$ cat src/rtl/regfile_write_arbiter.sv
// Arbitrates the single register-file write port between the pipeline writeback stage
// and a multi-cycle unit, with WAW ordering and a starvation limit for the MDU.
module regfile_write_arbiter #(
  parameter int unsigned STARVE_LIMIT = 4
) (
  input  logic        clk,
  input  logic        rst,
  input  logic        RegWriteW,
  input  logic [4:0]  RdW,
  input  logic [31:0] ResultW,
  input  logic        mdu_valid,
  input  logic [4:0]  mdu_rd,
  input  logic [31:0] mdu_data,
  output logic        mdu_ready,
  output logic        StallW,
  output logic        RegWrite,
  output logic [4:0]  Rd,
  output logic [31:0] Result
);

  localparam int unsigned CntW =
      ($clog2(STARVE_LIMIT + 1) > 3) ? $clog2(STARVE_LIMIT + 1) : 3;

  typedef enum logic [0:0] {StNormal, StForce} state_e;

  state_e            state_q, state_d;
  logic [CntW-1:0]   wait_cnt_q, wait_cnt_d, wait_inc;
  logic              preq, mreq, pipe_gnt, mdu_gnt;
  logic              reg_write_q, reg_write_d;
  logic [4:0]        rd_q, rd_d;
  logic [31:0]       result_q, result_d;

  always_comb begin
    preq       = RegWriteW && (RdW != 5'd0);
    mreq       = mdu_valid && (mdu_rd != 5'd0);
    wait_inc   = (wait_cnt_q == CntW'(STARVE_LIMIT)) ? wait_cnt_q : wait_cnt_q + CntW'(1);
    pipe_gnt   = 1'b0;
    mdu_gnt    = 1'b0;
    state_d    = state_q;
    wait_cnt_d = wait_cnt_q;

    case (state_q)
      StNormal: begin
        if (preq && mreq) begin
          // Same destination: the MDU instruction is older, so it must land first.
          if (RdW == mdu_rd) begin
            mdu_gnt = 1'b1;
          end else begin
            pipe_gnt   = 1'b1;
            wait_cnt_d = wait_inc;
            if (wait_inc == CntW'(STARVE_LIMIT)) state_d = StForce;
          end
        end else begin
          pipe_gnt = preq;
          mdu_gnt  = mreq;
        end
      end
      StForce: begin
        // A vanished MDU request simply falls back to NORMAL without a write.
        mdu_gnt    = mreq;
        state_d    = StNormal;
        wait_cnt_d = '0;
      end
      default: state_d = StNormal;
    endcase

    if (mdu_gnt) wait_cnt_d = '0;

    mdu_ready = mdu_gnt || (mdu_valid && (mdu_rd == 5'd0));
    StallW    = preq && !pipe_gnt;

    reg_write_d = pipe_gnt || mdu_gnt;
    rd_d        = rd_q;
    result_d    = result_q;
    if (mdu_gnt) begin
      rd_d     = mdu_rd;
      result_d = mdu_data;
    end else if (pipe_gnt) begin
      rd_d     = RdW;
      result_d = ResultW;
    end
  end

  always_ff @(posedge clk or posedge rst) begin
    if (rst) begin
      state_q     <= StNormal;
      wait_cnt_q  <= '0;
      reg_write_q <= 1'b0;
      rd_q        <= 5'd0;
      result_q    <= 32'd0;
    end else begin
      state_q     <= state_d;
      wait_cnt_q  <= wait_cnt_d;
      reg_write_q <= reg_write_d;
      rd_q        <= rd_d;
      result_q    <= result_d;
    end
  end

  assign RegWrite = reg_write_q;
  assign Rd       = rd_q;
  assign Result   = result_q;

endmodule

$ cat config.mk
export PLATFORM = ihp-sg13g2
export DESIGN_NAME = regfile_write_arbiter
export DESIGN_NICKNAME = d
export VERILOG_FILES = /design/src/rtl/regfile_write_arbiter.sv
export SDC_FILE = /design/constraint.sdc
export NUM_CORES = 1
export LEC_CHECK = 0
export BUFFER_PORTS_ARGS = -buffer_cell sg13g2_buf_2
export CAP_MARGIN = 20
export CELL_PAD_IN_SITES_DETAIL_PLACEMENT = 1
export CELL_PAD_IN_SITES_GLOBAL_PLACEMENT = 2
export CORE_ASPECT_RATIO = 0.6
export CORE_UTILIZATION = 28
export CTS_CLUSTER_DIAMETER = 100
export DETAILED_ROUTE_END_ITERATION = 12
export PLACE_DENSITY_LB_ADDON = 0.1
export SLEW_MARGIN = 20
export SYNTH_ARGS = -nofsm -noshare
export SYNTH_HDL_FRONTEND = slang
export SYNTH_SLANG_ARGS = --single-unit
$ cat constraint.sdc
create_clock -name clk -period 1.28 [get_ports clk]
set_input_delay 0.192 -clock clk [delete_from_list [all_inputs] [get_ports clk]]
set_output_delay 0.192 -clock clk [all_outputs]
set_load 0.01 [all_outputs]
# After elaboration in Yosys (flattened, before gate mapping)
# Cells that the tools add are included.
[op_classes] shifts=0 n_lt_le_gt_ge=0 n_mux=19 add_sub_neg=1 div_mod_pow=0 bitwise_logic=1 n_mul=0 reduce_logical=13 n_eq_ne=5
[op_table] op="$mux W32" n=2
[op_table] op="$mux W3" n=4
[op_table] op="$mux W5" n=2
[op_table] op="$reduce_bool A5 Y1" n=2
[op_table] op="$mux W1" n=8
[op_table] op="$eq A3 B3 Y1 const B" n=2
[op_table] op="$ne A3 B3 Y1 const B" n=2
[op_table] op="$pmux W3 S2" n=1
[op_table] op="$eq A5 B5 Y1" n=1
[op_table] op="$logic_and A1 B1 Y1" n=5
[op_table] op="$logic_not A5 Y1" n=1
[op_table] op="$pmux W1 S2" n=2
[op_table] op="$add A3 B1 Y3 const B" n=1
[op_table] op="$logic_or A1 B1 Y1" n=2
[op_table] op="$reduce_and A2 Y1" n=1
[op_table] op="$reduce_bool A2 Y1" n=1
[op_table] op="$logic_not A1 Y1" n=1
[op_table] op="$not A1 Y1" n=1
[totals] in_bits=78 wordCells=44 n_memories=0 rom_bits=0 ramBits=0 out_inout_bits=40 latchBits=0 reg_bits=42

# Longest topological paths before layout
# Gate-level depths: netlist of run 1.
[logic_depth] ltp_word=7 depth_mapped=8 depth_no_buf=5

# Worst setup path before layout of run 1
# Ideal clock, no wire load.
[synth_path] path_type="input -> register" startpoint="in RdW[1]" endpoint="reg result_q[0] (netlist: Result[0])" cell_stages=7 path_slack_ns=0.111 n_path_buf=2 setup_time_ns=0.126 arrival_ns=1.042 t_required_ns=1.154 path_cell_list="or4_1 o21ai_1 a21o_1 buf_8 nand2_2 buf_8 o21ai_1"
[synth_between] elab_chain_len=6 word_cells_on_any_way=12 cone_classes="1 x eq/ne; 7 x mux; 4 x reduce/logical"
[synth_lines] element="start: declaration" line_no="9" text="input logic [4:0] RdW,"
[synth_lines] element="$reduce_bool A5 Y1" line_no="34" text="preq = RegWriteW && (RdW != 5'd0);"
[synth_lines] element="$logic_and A1 B1 Y1" line_no="34"
[synth_lines] element="$logic_and A1 B1 Y1" line_no="44" text="if (preq && mreq) begin"
[synth_lines] element="$mux W1" line_no="44"
[synth_lines] element="$pmux W1 S2 / $mux W1 (equally long branches)" line_no="42" text="case (state_q)"
[synth_lines] element="$mux W32 / $reduce_bool A2 Y1 (equally long branches)"
[synth_lines] element="end signal: assignment" line_no="96" text="result_q <= result_d;"
[synth_lines] element="end: declaration" line_no="31" text="logic [31:0] result_q, result_d;"
# Several ways; a longest one is shown, not always the timed one.
# A chain may end at the register's enable or synchronous reset.

# Worst setup path after layout of run 1
[layout_path] startpoint="in RdW[4]" endpoint="out mdu_ready"
[layout_between] elab_chain_len=6 word_cells_on_any_way=8 cone_classes="1 x eq/ne; 3 x mux; 4 x reduce/logical"
[layout_lines] element="$reduce_bool A5 Y1" line_no="34"
[layout_lines] element="$logic_and A1 B1 Y1" line_no="34"
[layout_lines] element="$logic_and A1 B1 Y1" line_no="44"
[layout_lines] element="$mux W1 *" line_no="44"
[layout_lines] element="$pmux W1 S2 *" line_no="42"
[layout_lines] element="$logic_or A1 B1 Y1 *" line_no="69" text="mdu_ready = mdu_gnt || (mdu_valid && (mdu_rd == 5'd0));"
[layout_lines] element="end: declaration" line_no="14" text="output logic mdu_ready,"
# Every way passes the cells marked *; elsewhere a longest branch is shown, timed or not.

==> impl_summary.txt, run 1 <==
----------------------------------------------------
[STA]
  Final critical-path setup slack ... 49.4 ps
  Total Negative Setup Slacks ... 0 ps
  Worst-margin pin slew ... 256 ps
  Clk_skew ... 3.22 ps
  Final max-slew violation count ... 0
  Maximum clock rate ... 813 MHz
  Unrepaired setup endpoints after global routing ... false
  Min cycle time layout ... 1230 ps
  Fin crit share ... 0.961
  WHS ... 188 ps
  Count of final hold-check violations ... 0
  Slew Limit Headroom ... 0.898
  Setup Viol. Count Final ... 0
  Max-fanout violation count ... 0

[Die]
  Height of the die ... 125 um
  Well tap count ... 0
  Core Region ... 12900 um^2
  Total Die Area ... 23000 um^2
  Chip Width ... 184 um
  Total number of placement rows ... 23
  I/O pin total ... 118
  Starting utilization of the core area ... 0.290

[Placed design]
  Post-DP Area ... 5110 um^2
  Pre-CTS WS ... -55.2 ps
  Port-buffer cells ... 117
  Final Wtd Congestion ... 0.525
  HPWL after detailed placement ... 9280 um
  Cell total after placement ... 368

[Worst setup path]
  Slowest cell on the critical path ... sg13g2_or4_1
  Critical path startpoint category ... primary input
  Critical path endpoint category ... output port
  Crit Path Category ... primary input to output port
  Delay contributed by the slowest stage of the critical path ... 220 ps
  Library cell appearing most often on the critical path ... sg13g2_buf_2
  Arrival @ worst endpoint ... 1040 ps
  Worst Path Required ... 1090 ps
  Worst-path maximum fanout ... 3
  Ordered list of cells on the worst path ... buf_2, or4_1, o21ai_1, a21o_1, buf_2, o21ai_1, inv_1, buf_2

[Global routing]
  Metal3 track utilization from global routing ... 0.123
  Global-route wire length before repair ... 16600 um
  GR peak layer ... Metal2
  Via count of the first global-routing pass ... 2425
  Number of antenna violations at the first check in global routing ... 0
  Total congestion overflow after global routing ... 0
  Metal2 track demand over resource in global routing ... 0.141
  Global-route track usage on Metal4 ... 0
  Overall fraction of global-route tracks in use ... 0.0657
  Maximum number of pins on one net before global-route repair ... 9

[Synth]
  Simple-gate share of the synthesized area ... 0.100
  Cell type contributing the most total cell area after synthesis ... sg13g2_dfrbpq_1
  Number of library cell types mapped by synthesis ... 27
  XOR/XNOR share of the synthesized area ... 0.0194
  Syn nets ... 300
  Mapped Avg Cell Area ... 16.9 um^2
  Mapped Area ... 3750 um^2
  Post-synthesis instance total ... 222
  Number of synthesized register bits ... 42
  Ranking of synthesized cells by area ... sg13g2_dfrbpq_1 55%, sg13g2_a22oi_1 10%, sg13g2_o21ai_1 9.0%, sg13g2_inv_1 6.0%, sg13g2_buf_8 3.1%
  Ys Warns ... 1
  Share of the synthesized area in compound gates (AO/OA/AOI/OAI) ... 0.221
  Share of the synthesized area in the top cell type ... 0.549
  Main combinational cell family by area after synthesis ... compound AO/OA/AOI/OAI gates
  Part of the Yosys area used for sequential elements ... 0.549
  Mux share of post-synthesis cell area ... 0

[Clock network]
  Clock transition at the registers of the reported paths ... 30 ps
  Clock latency at the later pin of the worst-skew pair ... 180 ps
  Number of levels the H-tree was split into ... 3
  Worst-case clock buffer depth ... 2
  Clock net sink count ... 42
  TritonCTS clock tree ... built
  Number of buffers created by CTS ... 9
  Clock Tree Root ... sg13g2_buf_8
  Hold buffer count at cts ... 0

[Pwr]
  Part of the total power dissipated in the clock network ... 0.260
  Sum of internal, switching and leakage power ... 3.45 mW
  Net Switching ... 0.694 mW
  Comb power frac ... 0.158
  Power share of the sequential group ... 0.582
  Switching Share ... 0.201
  Leakage dissipation ... 472 nW
  Internal Dissipation ... 2.75 mW
  Power density relative to cell area ... 638 nW/um^2
  Worst ir drop on vdd ... 11.9 mV

[Layout]
  Final core utilization ... 0.417
  Cell area after layout ... 5400 um^2
  Net count reported at finish ... 460
  Fraction of final layout cells sized beyond drive strength 1 ... 0.394
  Antenna Cells ... 0
  Signed area change from the synthesized netlist to the final layout ... 44.1%
  Final cell count without fillers ... 386
  Fill cells ... 934

[Drt]
  WL/cell ... 28.8 um
  Initial DRT Pass Iterations ... 4
  First DRT Iteration DRCs ... 79
  Remaining antenna violation count ... 0
  Vias per cell ... 5.46
  Total routed wirelength ... 11100 um
  Overall via count from detail_route ... 2108
  Post-route DRC violation count ... 0

[Job]
  Max Cap Viol ... 0

[Worst hold path]
  Hold crit path type ... primary input to register

[Run status]
  Run status ... complete, no violations

----------------------------------------------------
## critical path, delay by kind of cell
| kind | cells | cell delay [ps] |
|---|---|---|
| simple gates | 1 | 220 |
| buf+inv | 4 | 280 |
| compound gates | 3 | 340 |
## cells in the final DEF (no fill, tap or decap), types with 2 or more instances in the layout
master,netlist,final
sg13g2_a21oi_1,2,2
sg13g2_a22oi_1,36,36
sg13g2_nor2_1,6,6
sg13g2_buf_2,4,124
sg13g2_nor4_1,5,4
sg13g2_a21o_1,3,3
sg13g2_nor3_1,3,3
sg13g2_o21ai_1,37,37
sg13g2_dfrbpq_1,42,42
sg13g2_or2_1,2,2
sg13g2_buf_4,1,5
sg13g2_nand3_1,6,6
sg13g2_buf_8,5,18
sg13g2_xor2_1,5,5
sg13g2_nor4_2,1,2
sg13g2_nand2b_1,2,2
sg13g2_a221oi_1,2,2
sg13g2_and2_1,3,3
sg13g2_nand2_1,7,7
sg13g2_inv_1,41,47
sg13g2_buf_1,3,24
## path summary, 6_finish.rpt
| path | startpoint | end | slack, ps | depth (start not counted) |
|---|---|---|---|---|
| max reg2reg | state_q | Rd[0] | 150 | 7 |
| min in group asynchronous | rst | Result[20] | 340 | 2 |
| max in group asynchronous | rst | Result[6] | 590 | 4 |
| min reg2reg | wait_cnt_q[2] | wait_cnt_q[2] | 330 | 1 |
| max | RdW[4] | mdu_ready | 50 | 8 |
| min | mdu_data[31] | Result[31] | 190 | 3 |
## power groups by stage
stage / combinational [mW] / sequential (mW) / clock [mW]
floorplan: 0.205 / 2.04 / 0
global placement: 0.545 / 2.02 / 0
detailed placement: 0.546 / 2.02 / 0
CTS: 0.551 / 2.01 / 0.912
global route: 0.604 / 2.02 / 0.962
finish: 0.545 / 2.01 / 0.896
## layer usage
layer | share of wire | wire, um
Metal4 | 0.0032 | 36
Metal2 | 0.47 | 5210
Metal5 | 0 | 0
Metal3 | 0.53 | 5890
## timing repair
| action | CTS | global route |
|---|---|---|
| resized for setup | 1 | 4 |
| setup endpoints to repair | 2 | 6 |
| setup buffers | 1 | 2 |
| pin swaps | 0 | 5 |
## kinds of logic after synthesis
| logic type | after synthesis |
|---|---|
| flip-flops | 42 |
| XOR/XNOR | 5 |
| buffers and inverters | 54 |
| AO/OA/AOI/OAI | 81 |
| AND/OR/NAND/NOR | 40 |
## layout make-up
type / count / area, um^2 / area share
clock buffer: 9 / 212 / 0.0393
clock inverter: 6 / 32.7 / 0.00605
inverter: 41 / 223 / 0.0413
multi-input combinational: 126 / 1290 / 0.239
sequential: 42 / 2060 / 0.381
timing repair buffer: 162 / 1580 / 0.293
## sequential cells by signal, summed over array words and instances (netlist names)
register,flops
Rd,5
RegWrite,1
state_q,1
Result,32
wait_cnt_q,3
## synthesized netlist by cell type
cell type and n:
sg13g2_a21o_1 3, sg13g2_a21oi_1 2, sg13g2_a21oi_2 1, sg13g2_a221oi_1 2
sg13g2_a22oi_1 36, sg13g2_and2_1 3, sg13g2_buf_1 3, sg13g2_buf_2 4
sg13g2_buf_4 1, sg13g2_buf_8 5, sg13g2_dfrbpq_1 42, sg13g2_inv_1 41
sg13g2_nand2_1 7, sg13g2_nand2_2 1, sg13g2_nand2b_1 2, sg13g2_nand3_1 6
sg13g2_nand3b_1 1, sg13g2_nor2_1 6, sg13g2_nor2b_1 1, sg13g2_nor3_1 3
sg13g2_nor4_1 5, sg13g2_nor4_2 1, sg13g2_o21ai_1 37, sg13g2_or2_1 2
sg13g2_or3_1 1, sg13g2_or4_1 1, sg13g2_xor2_1 5
No activity file was read; power rests on OpenSTA's default activity.
==> run 2: changes to the inputs <==
- REMOVE_ABC_BUFFERS: unset -> 1
==> run 2 against run 1 <==
Global-route usage increased by 0.14 points. Sequential cell count unchanged. Sequential power about the same. Non-clock buffer count increased by 3. Sequential share of layout area unchanged. Worst setup slack improved by 4.1 ps. Power decreased by 0.10%. Die area unchanged. Highest routed layer is now Metal5. First-iteration DRC count decreased by 32%. Routed wire length increased by 2.4%. Final area unchanged. Utilization unchanged.
==> impl_summary.txt, run 2 (same netlist as run 1, synthesis figures left out) <==
----------------------------------------------------
[Global routing]
  Global-route wire length before repair ... 17100 um (+3.3%)
  Overall fraction of global-route tracks in use ... 0.0671 (+0.00142)
  Via count of the first global-routing pass ... 2494 (+2.8%)
  Number of antenna violations at the first check in global routing ... 0 (unchanged)
  Total congestion overflow after global routing ... 0 (unchanged)
  Maximum number of pins on one net before global-route repair ... 9 (unchanged)

[Die]
  Total number of placement rows ... 23 (unchanged)
  Height of the die ... 125 um (unchanged)
  Starting utilization of the core area ... 0.290 (unchanged)
  I/O pin total ... 118 (unchanged)
  Core Region ... 12900 um^2 (unchanged)
  Chip Width ... 184 um (unchanged)
  Total Die Area ... 23000 um^2 (unchanged)
  Well tap count ... 0 (unchanged)

[STA]
  Setup Viol. Count Final ... 0 (unchanged)
  Fin crit share ... 0.958 (-0.00322)
  WHS ... 192 ps (+3.56 ps)
  Final critical-path setup slack ... 53.5 ps (+4.12 ps)
  Worst-margin pin slew ... 237 ps (-19.7 ps)
  Final max-slew violation count ... 0 (unchanged)
  Min cycle time layout ... 1230 ps (-4.12 ps)
  Unrepaired setup endpoints after global routing ... true
  Slew Limit Headroom ... 0.906 (+0.00787)
  Maximum clock rate ... 815 MHz (+0.34%)
  Count of final hold-check violations ... 0 (unchanged)
  Max-fanout violation count ... 0 (unchanged)
  Total Negative Setup Slacks ... 0 ps (unchanged)
  Clk_skew ... 2.08 ps (-1.14 ps)

[Worst setup path]
  Critical path startpoint category ... primary input
  Worst-path maximum fanout ... 3 (unchanged)
  Critical path endpoint category ... output port
  Reg2Reg Depth ... 7 (unchanged)
  Worst Path Required ... 1090 ps (about the same)
  Arrival @ worst endpoint ... 1030 ps (about the same)
  Crit Path Category ... primary input to output port
  Minimum setup slack among reg-to-reg paths ... 210 ps (+60 ps)

[Clock network]
  Worst-case clock buffer depth ... 2 (unchanged)
  Clock latency at the later pin of the worst-skew pair ... 170 ps (about the same)
  Number of levels the H-tree was split into ... 3 (unchanged)
  Clock Tree Root ... sg13g2_buf_8
  Clock net sink count ... 42 (unchanged)
  Number of buffers created by CTS ... 9 (unchanged)
  TritonCTS clock tree ... built
  Clock transition at the registers of the reported paths ... 30 ps (about the same)

[Layout]
  Max FFs per register ... 32 (unchanged)
  Commonest cells after routing, fill and taps aside ... 121 x sg13g2_buf_2, 47 x sg13g2_inv_1, 42 x sg13g2_dfrbpq_1, 37 x sg13g2_o21ai_1, 36 x sg13g2_a22oi_1
  Leading cell type in the layout, fill and taps excluded ... sg13g2_buf_2
  Net count reported at finish ... 463 (+0.65%)
  Final core utilization ... 0.417 (unchanged)
  Cell area after layout ... 5400 um^2 (unchanged)
  Fraction of final layout cells sized beyond drive strength 1 ... 0.383 (-0.0107)
  Final cell count without fillers ... 389 (+0.78%)
  Antenna Cells ... 0 (unchanged)
  Signed area change from the synthesized netlist to the final layout ... 44.1% (unchanged)

[Job]
  Max Cap Viol ... 0 (unchanged)

[Drt]
  Total routed wirelength ... 11400 um (+2.4%)
  Vias per cell ... 5.50 (+0.78%)
  Post-route DRC violation count ... 0 (unchanged)
  Remaining antenna violation count ... 0 (unchanged)
  Initial DRT Pass Iterations ... 4 (unchanged)
  First DRT Iteration DRCs ... 54 (-32%)
  WL/cell ... 29.3 um (+1.6%)
  Overall via count from detail_route ... 2141 (+1.6%)

[Placed design]
  Cell total after placement ... 373 (+1.4%)
  Port-buffer cells ... 117 (unchanged)
  HPWL after detailed placement ... 9500 um (+2.3%)
  Post-DP Area ... 5120 um^2 (+0.18%)
  Final Wtd Congestion ... 0.545 (+3.9%)
  Pre-CTS WS ... -82.6 ps (-27.5 ps)

[Worst hold path]
  Worst hold path cell count ... 3 (unchanged)
  Hold crit path type ... primary input to register

[Run status]
  Run status ... complete, no violations

[Pwr]
  Sum of internal, switching and leakage power ... 3.44 mW (-0.10%)
  Leakage dissipation ... 468 nW (-0.95%)
  Worst ir drop on vdd ... 8.47 mV (-29%)
  Power density relative to cell area ... 638 nW/um^2 (-0.10%)

----------------------------------------------------
## run 2: changes by cell type in the layout (fill, tap and decap cells not counted), sizes merged
| cell | before | now |
|---|---|---|
| buf | 171 | 174 |
## run 2: power by group
| part | switching, mW | internal [mW] |
|---|---|---|
| Clock | 0.360 | 0.531 |
| Combinational | 0.276 | 0.271 |
| Sequential | 0.0557 | 1.95 |
| Total | 0.692 | 2.75 |
## run 2: final cells by class
class / instances / area [um^2]
Inverter: 41 / 223
Sequential cell: 42 / 2060
Timing Repair Buffer: 165 / 1580
Multi-Input combinational cell: 126 / 1290
Clock inverter: 6 / 32.7
Clock buffer: 9 / 212
Fill cell: 950 / 7540
## run 2: critical path: stages
cell and delay [ps]:
sg13g2_buf_2 70, sg13g2_or4_1 220, sg13g2_o21ai_1 150, sg13g2_a21o_2 140, sg13g2_buf_8 90, sg13g2_o21ai_1 50
sg13g2_inv_1 40, sg13g2_buf_2 80
## run 2: path summary, 6_finish.rpt
path	startpoint	endpoint
max	RdW[4]	mdu_ready
min	mdu_data[23]	Result[23]
max reg2reg	state_q	wait_cnt_q[2]
min reg2reg	Rd[3]	Rd[3]
max in group asynchronous	rst	Result[18]
min in group asynchronous	rst	Result[14]
## run 2: repair_timing
action,in CTS,in global routing
resized for setup,0,4
setup buffers,0,1
hold buffers,0,0
endpoints found under the setup margin,0,3
## run 2: routing by layer
metal	vias to the layer above	wire length, um	track usage
Metal5	-	7	0
Metal2	990	5810	0.151
Metal4	2	26	0
Metal1	1139	-	-
Metal3	10	5560	0.120
==> run 3: changes to the inputs <==
- CORE_MARGIN: unset -> 30
==> run 3 against run 2 <==
Non-clock buffer count is 3 lower. Count of clock-buffer cells in the layout stayed put. Power up 0.43%. Clock skew about the same. Routed wire length rose by 11%. Critical path depth stayed put. Sequential cell count unchanged. Clock power about the same. Critical path type unchanged. Critical endpoint unchanged. Highest routed layer is now Metal4.
==> impl_summary.txt, run 3 (same netlist as run 1, synthesis figures left out) <==
----------------------------------------------------
[Run status]
  Run status ... complete, no violations

[STA]
  Unrepaired setup endpoints after global routing ... false
  Clk_skew ... 2.40 ps (+0.326 ps)
  Fin crit share ... 0.948 (-0.00985)
  Setup Viol. Count Final ... 0 (unchanged)
  WHS ... 189 ps (-2.81 ps)
  Maximum clock rate ... 824 MHz (+1.0%)
  Final max-slew violation count ... 0 (unchanged)
  Min cycle time layout ... 1210 ps (-12.6 ps)
  Total Negative Setup Slacks ... 0 ps (unchanged)
  Count of final hold-check violations ... 0 (unchanged)
  Slew Limit Headroom ... 0.907 (+0.00112)
  Max-fanout violation count ... 0 (unchanged)
  Worst-margin pin slew ... 234 ps (-2.82 ps)

[Global routing]
  Global-route track usage on Metal4 ... 0.00115 (+0.00115)
  GR peak layer ... Metal2
  Total congestion overflow after global routing ... 0 (unchanged)
  Global-route wire length before repair ... 18300 um (+6.9%)
  Metal2 track demand over resource in global routing ... 0.120 (-0.0305)
  Overall fraction of global-route tracks in use ... 0.0537 (-0.0134)
  Metal3 track utilization from global routing ... 0.0963 (-0.0240)
  Maximum number of pins on one net before global-route repair ... 9 (unchanged)
  Number of antenna violations at the first check in global routing ... 0 (unchanged)
  Via count of the first global-routing pass ... 2414 (-3.2%)

[Placed design]
  Final Wtd Congestion ... 0.576 (+5.7%)
  Port-buffer cells ... 117 (unchanged)
  Post-DP Area ... 5110 um^2 (-0.18%)
  HPWL after detailed placement ... 10800 um (+13%)
  Cell total after placement ... 367 (-1.6%)

[Worst setup path]
  Largest delay share family, worst path ... compound AO/OA/AOI/OAI gates
  Critical path endpoint category ... output port
  Crit Path Category ... primary input to output port
  Reg2Reg Depth ... 8 (+1)
  Critical path startpoint category ... primary input
  WP buf/inv ... 4 (unchanged)
  Minimum setup slack among reg-to-reg paths ... 150 ps (-60 ps)
  Ordered list of cells on the worst path ... buf_8, or4_1, o21ai_1, a21o_1, buf_2, o21ai_1, inv_1, buf_2
  Beginning of the worst register-to-register path ... state_q
  Worst-path maximum fanout ... 3 (unchanged)
  Slowest cell on the critical path ... sg13g2_or4_1
  Arrival @ worst endpoint ... 1020 ps (about the same)
  Reg-to-reg critical path endpoint ... wait_cnt_q[0]
  Delay contributed by the slowest stage of the critical path ... 230 ps (about the same)
  Worst Path Required ... 1090 ps (about the same)

[Layout]
  Commonest cells after routing, fill and taps aside ... 118 x sg13g2_buf_2, 47 x sg13g2_inv_1, 42 x sg13g2_dfrbpq_1, 37 x sg13g2_o21ai_1, 36 x sg13g2_a22oi_1
  Fraction of final layout cells sized beyond drive strength 1 ... 0.389 (+0.00557)
  Max FFs per register ... 32 (unchanged)
  Net count reported at finish ... 460 (-0.65%)
  Leading cell type in the layout, fill and taps excluded ... sg13g2_buf_2
  Cell area after layout ... 5440 um^2 (+0.74%)
  Antenna Cells ... 0 (unchanged)
  Signed area change from the synthesized netlist to the final layout ... 45.2%
  Final cell count without fillers ... 386 (-0.77%)
  Final core utilization ... 0.420 (+0.00309)

[Clock network]
  Clock transition at the registers of the reported paths ... 30 ps (about the same)
  Clock Tree Root ... sg13g2_buf_8
  Number of levels the H-tree was split into ... 3 (unchanged)
  TritonCTS clock tree ... built
  Number of buffers created by CTS ... 9 (unchanged)
  Hold buffer count at cts ... 0 (unchanged)
  Worst-case clock buffer depth ... 2 (unchanged)
  Clock latency at the later pin of the worst-skew pair ... 170 ps (about the same)
  Clock net sink count ... 42 (unchanged)

[Drt]
  Vias per cell ... 5.55 (+0.87%)
  WL/cell ... 32.7 um (+12%)
  Overall via count from detail_route ... 2143 (+0.093%)
  Initial DRT Pass Iterations ... 4 (unchanged)
  Post-route DRC violation count ... 0 (unchanged)
  First DRT Iteration DRCs ... 72 (+33%)
  Total routed wirelength ... 12600 um (+11%)
  Remaining antenna violation count ... 0 (unchanged)

[Die]
  I/O pin total ... 118 (unchanged)
  Height of the die ... 150 um (+20%)
  Core Region ... 12900 um^2 (unchanged)
  Well tap count ... 0 (unchanged)
  Chip Width ... 209 um (+14%)
  Starting utilization of the core area ... 0.290 (unchanged)
  Total number of placement rows ... 23 (unchanged)
  Total Die Area ... 31300 um^2 (+36%)

[Worst hold path]
  Hold crit path type ... primary input to register
  Launch point of the worst hold path ... mdu_data[9]
  Worst hold path cell count ... 3 (unchanged)
  Sink of the worst hold path ... Result[9]

[Job]
  Max Cap Viol ... 0 (unchanged)

[Pwr]
  Worst ir drop on vdd ... 7.53 mV (-11%)
  Power density relative to cell area ... 636 nW/um^2 (-0.31%)
  Leakage dissipation ... 472 nW (+0.97%)

----------------------------------------------------
-- run 3: cell count changes in the layout (fill, tap and decap cells not counted) --
cell           delta
sg13g2_buf_8      +3
sg13g2_buf_2      -3
sg13g2_a21o_1     +1
sg13g2_and2_1     +1
sg13g2_buf_1      -6
sg13g2_a21o_2     -1
sg13g2_buf_4      +3
sg13g2_and2_2     -1
-- run 3: metrics by stage --
stage,setup WS [ps],power (mW)
floorplan,-115,2.21
detailed placement,-73.8,2.58
CTS,6.58,3.49
global placement,-71.9,2.57
global route,0.941,3.60
finish,66.2,3.46
-- run 3: worst reg2reg max path, delay by kind of cell, from the launching register on --
family / cells / stage delay (ps)
buffers and inverters: 3 / 280
DFF: 1 / 180
and+or+nand+nor: 3 / 320
AOI/OAI and AO/OA: 2 / 240
-- run 3: final cells by class --
| type | instances | area, um^2 |
|---|---|---|
| multi-input cells | 126 | 1290 |
| inverters | 41 | 223 |
| repair buffers | 162 | 1630 |
| flip-flops and latches | 42 | 2060 |
| fillers | 930 | 7500 |
| clock buffers | 9 | 212 |
| clock inverters | 6 | 32.7 |
-- run 3: worst max-delay path by stage --
stage | startpoint | endpoint | slack, ps | cells after the start
2_1_floorplan | RdW[1] | Result[0] | -120 | 5
3_3_place_gp | RdW[2] | Result[27] | -70 | 7
4_1_cts | RdW[1] | mdu_ready | 7 | 8
5_1_grt | RdW[1] | mdu_ready | 0.9 | 8
3_5_place_dp | RdW[1] | Result[11] | -70 | 7
6_report | RdW[1] | mdu_ready | 70 | 8
-- run 3: per-layer routing --
metal / vias up / wire (um)
Metal4: 0 / 84
Metal5: - / 0
Metal3: 12 / 6330
Metal1: 1139 / -
Metal2: 992 / 6200
-- run 3: what timing repair did --
action                                  in CTS  in global routing
resized for setup                            0                  6
setup buffers                                1                  3
pin swaps                                    1                  3
endpoints found under the setup margin       1                  4
-- run 3: where the power goes --
part | total [mW] | internal, mW | switching, mW
clock | 0.892 | 0.531 | 0.361
combinational | 0.560 | 0.278 | 0.282
sequential | 2.01 | 1.95 | 0.0563
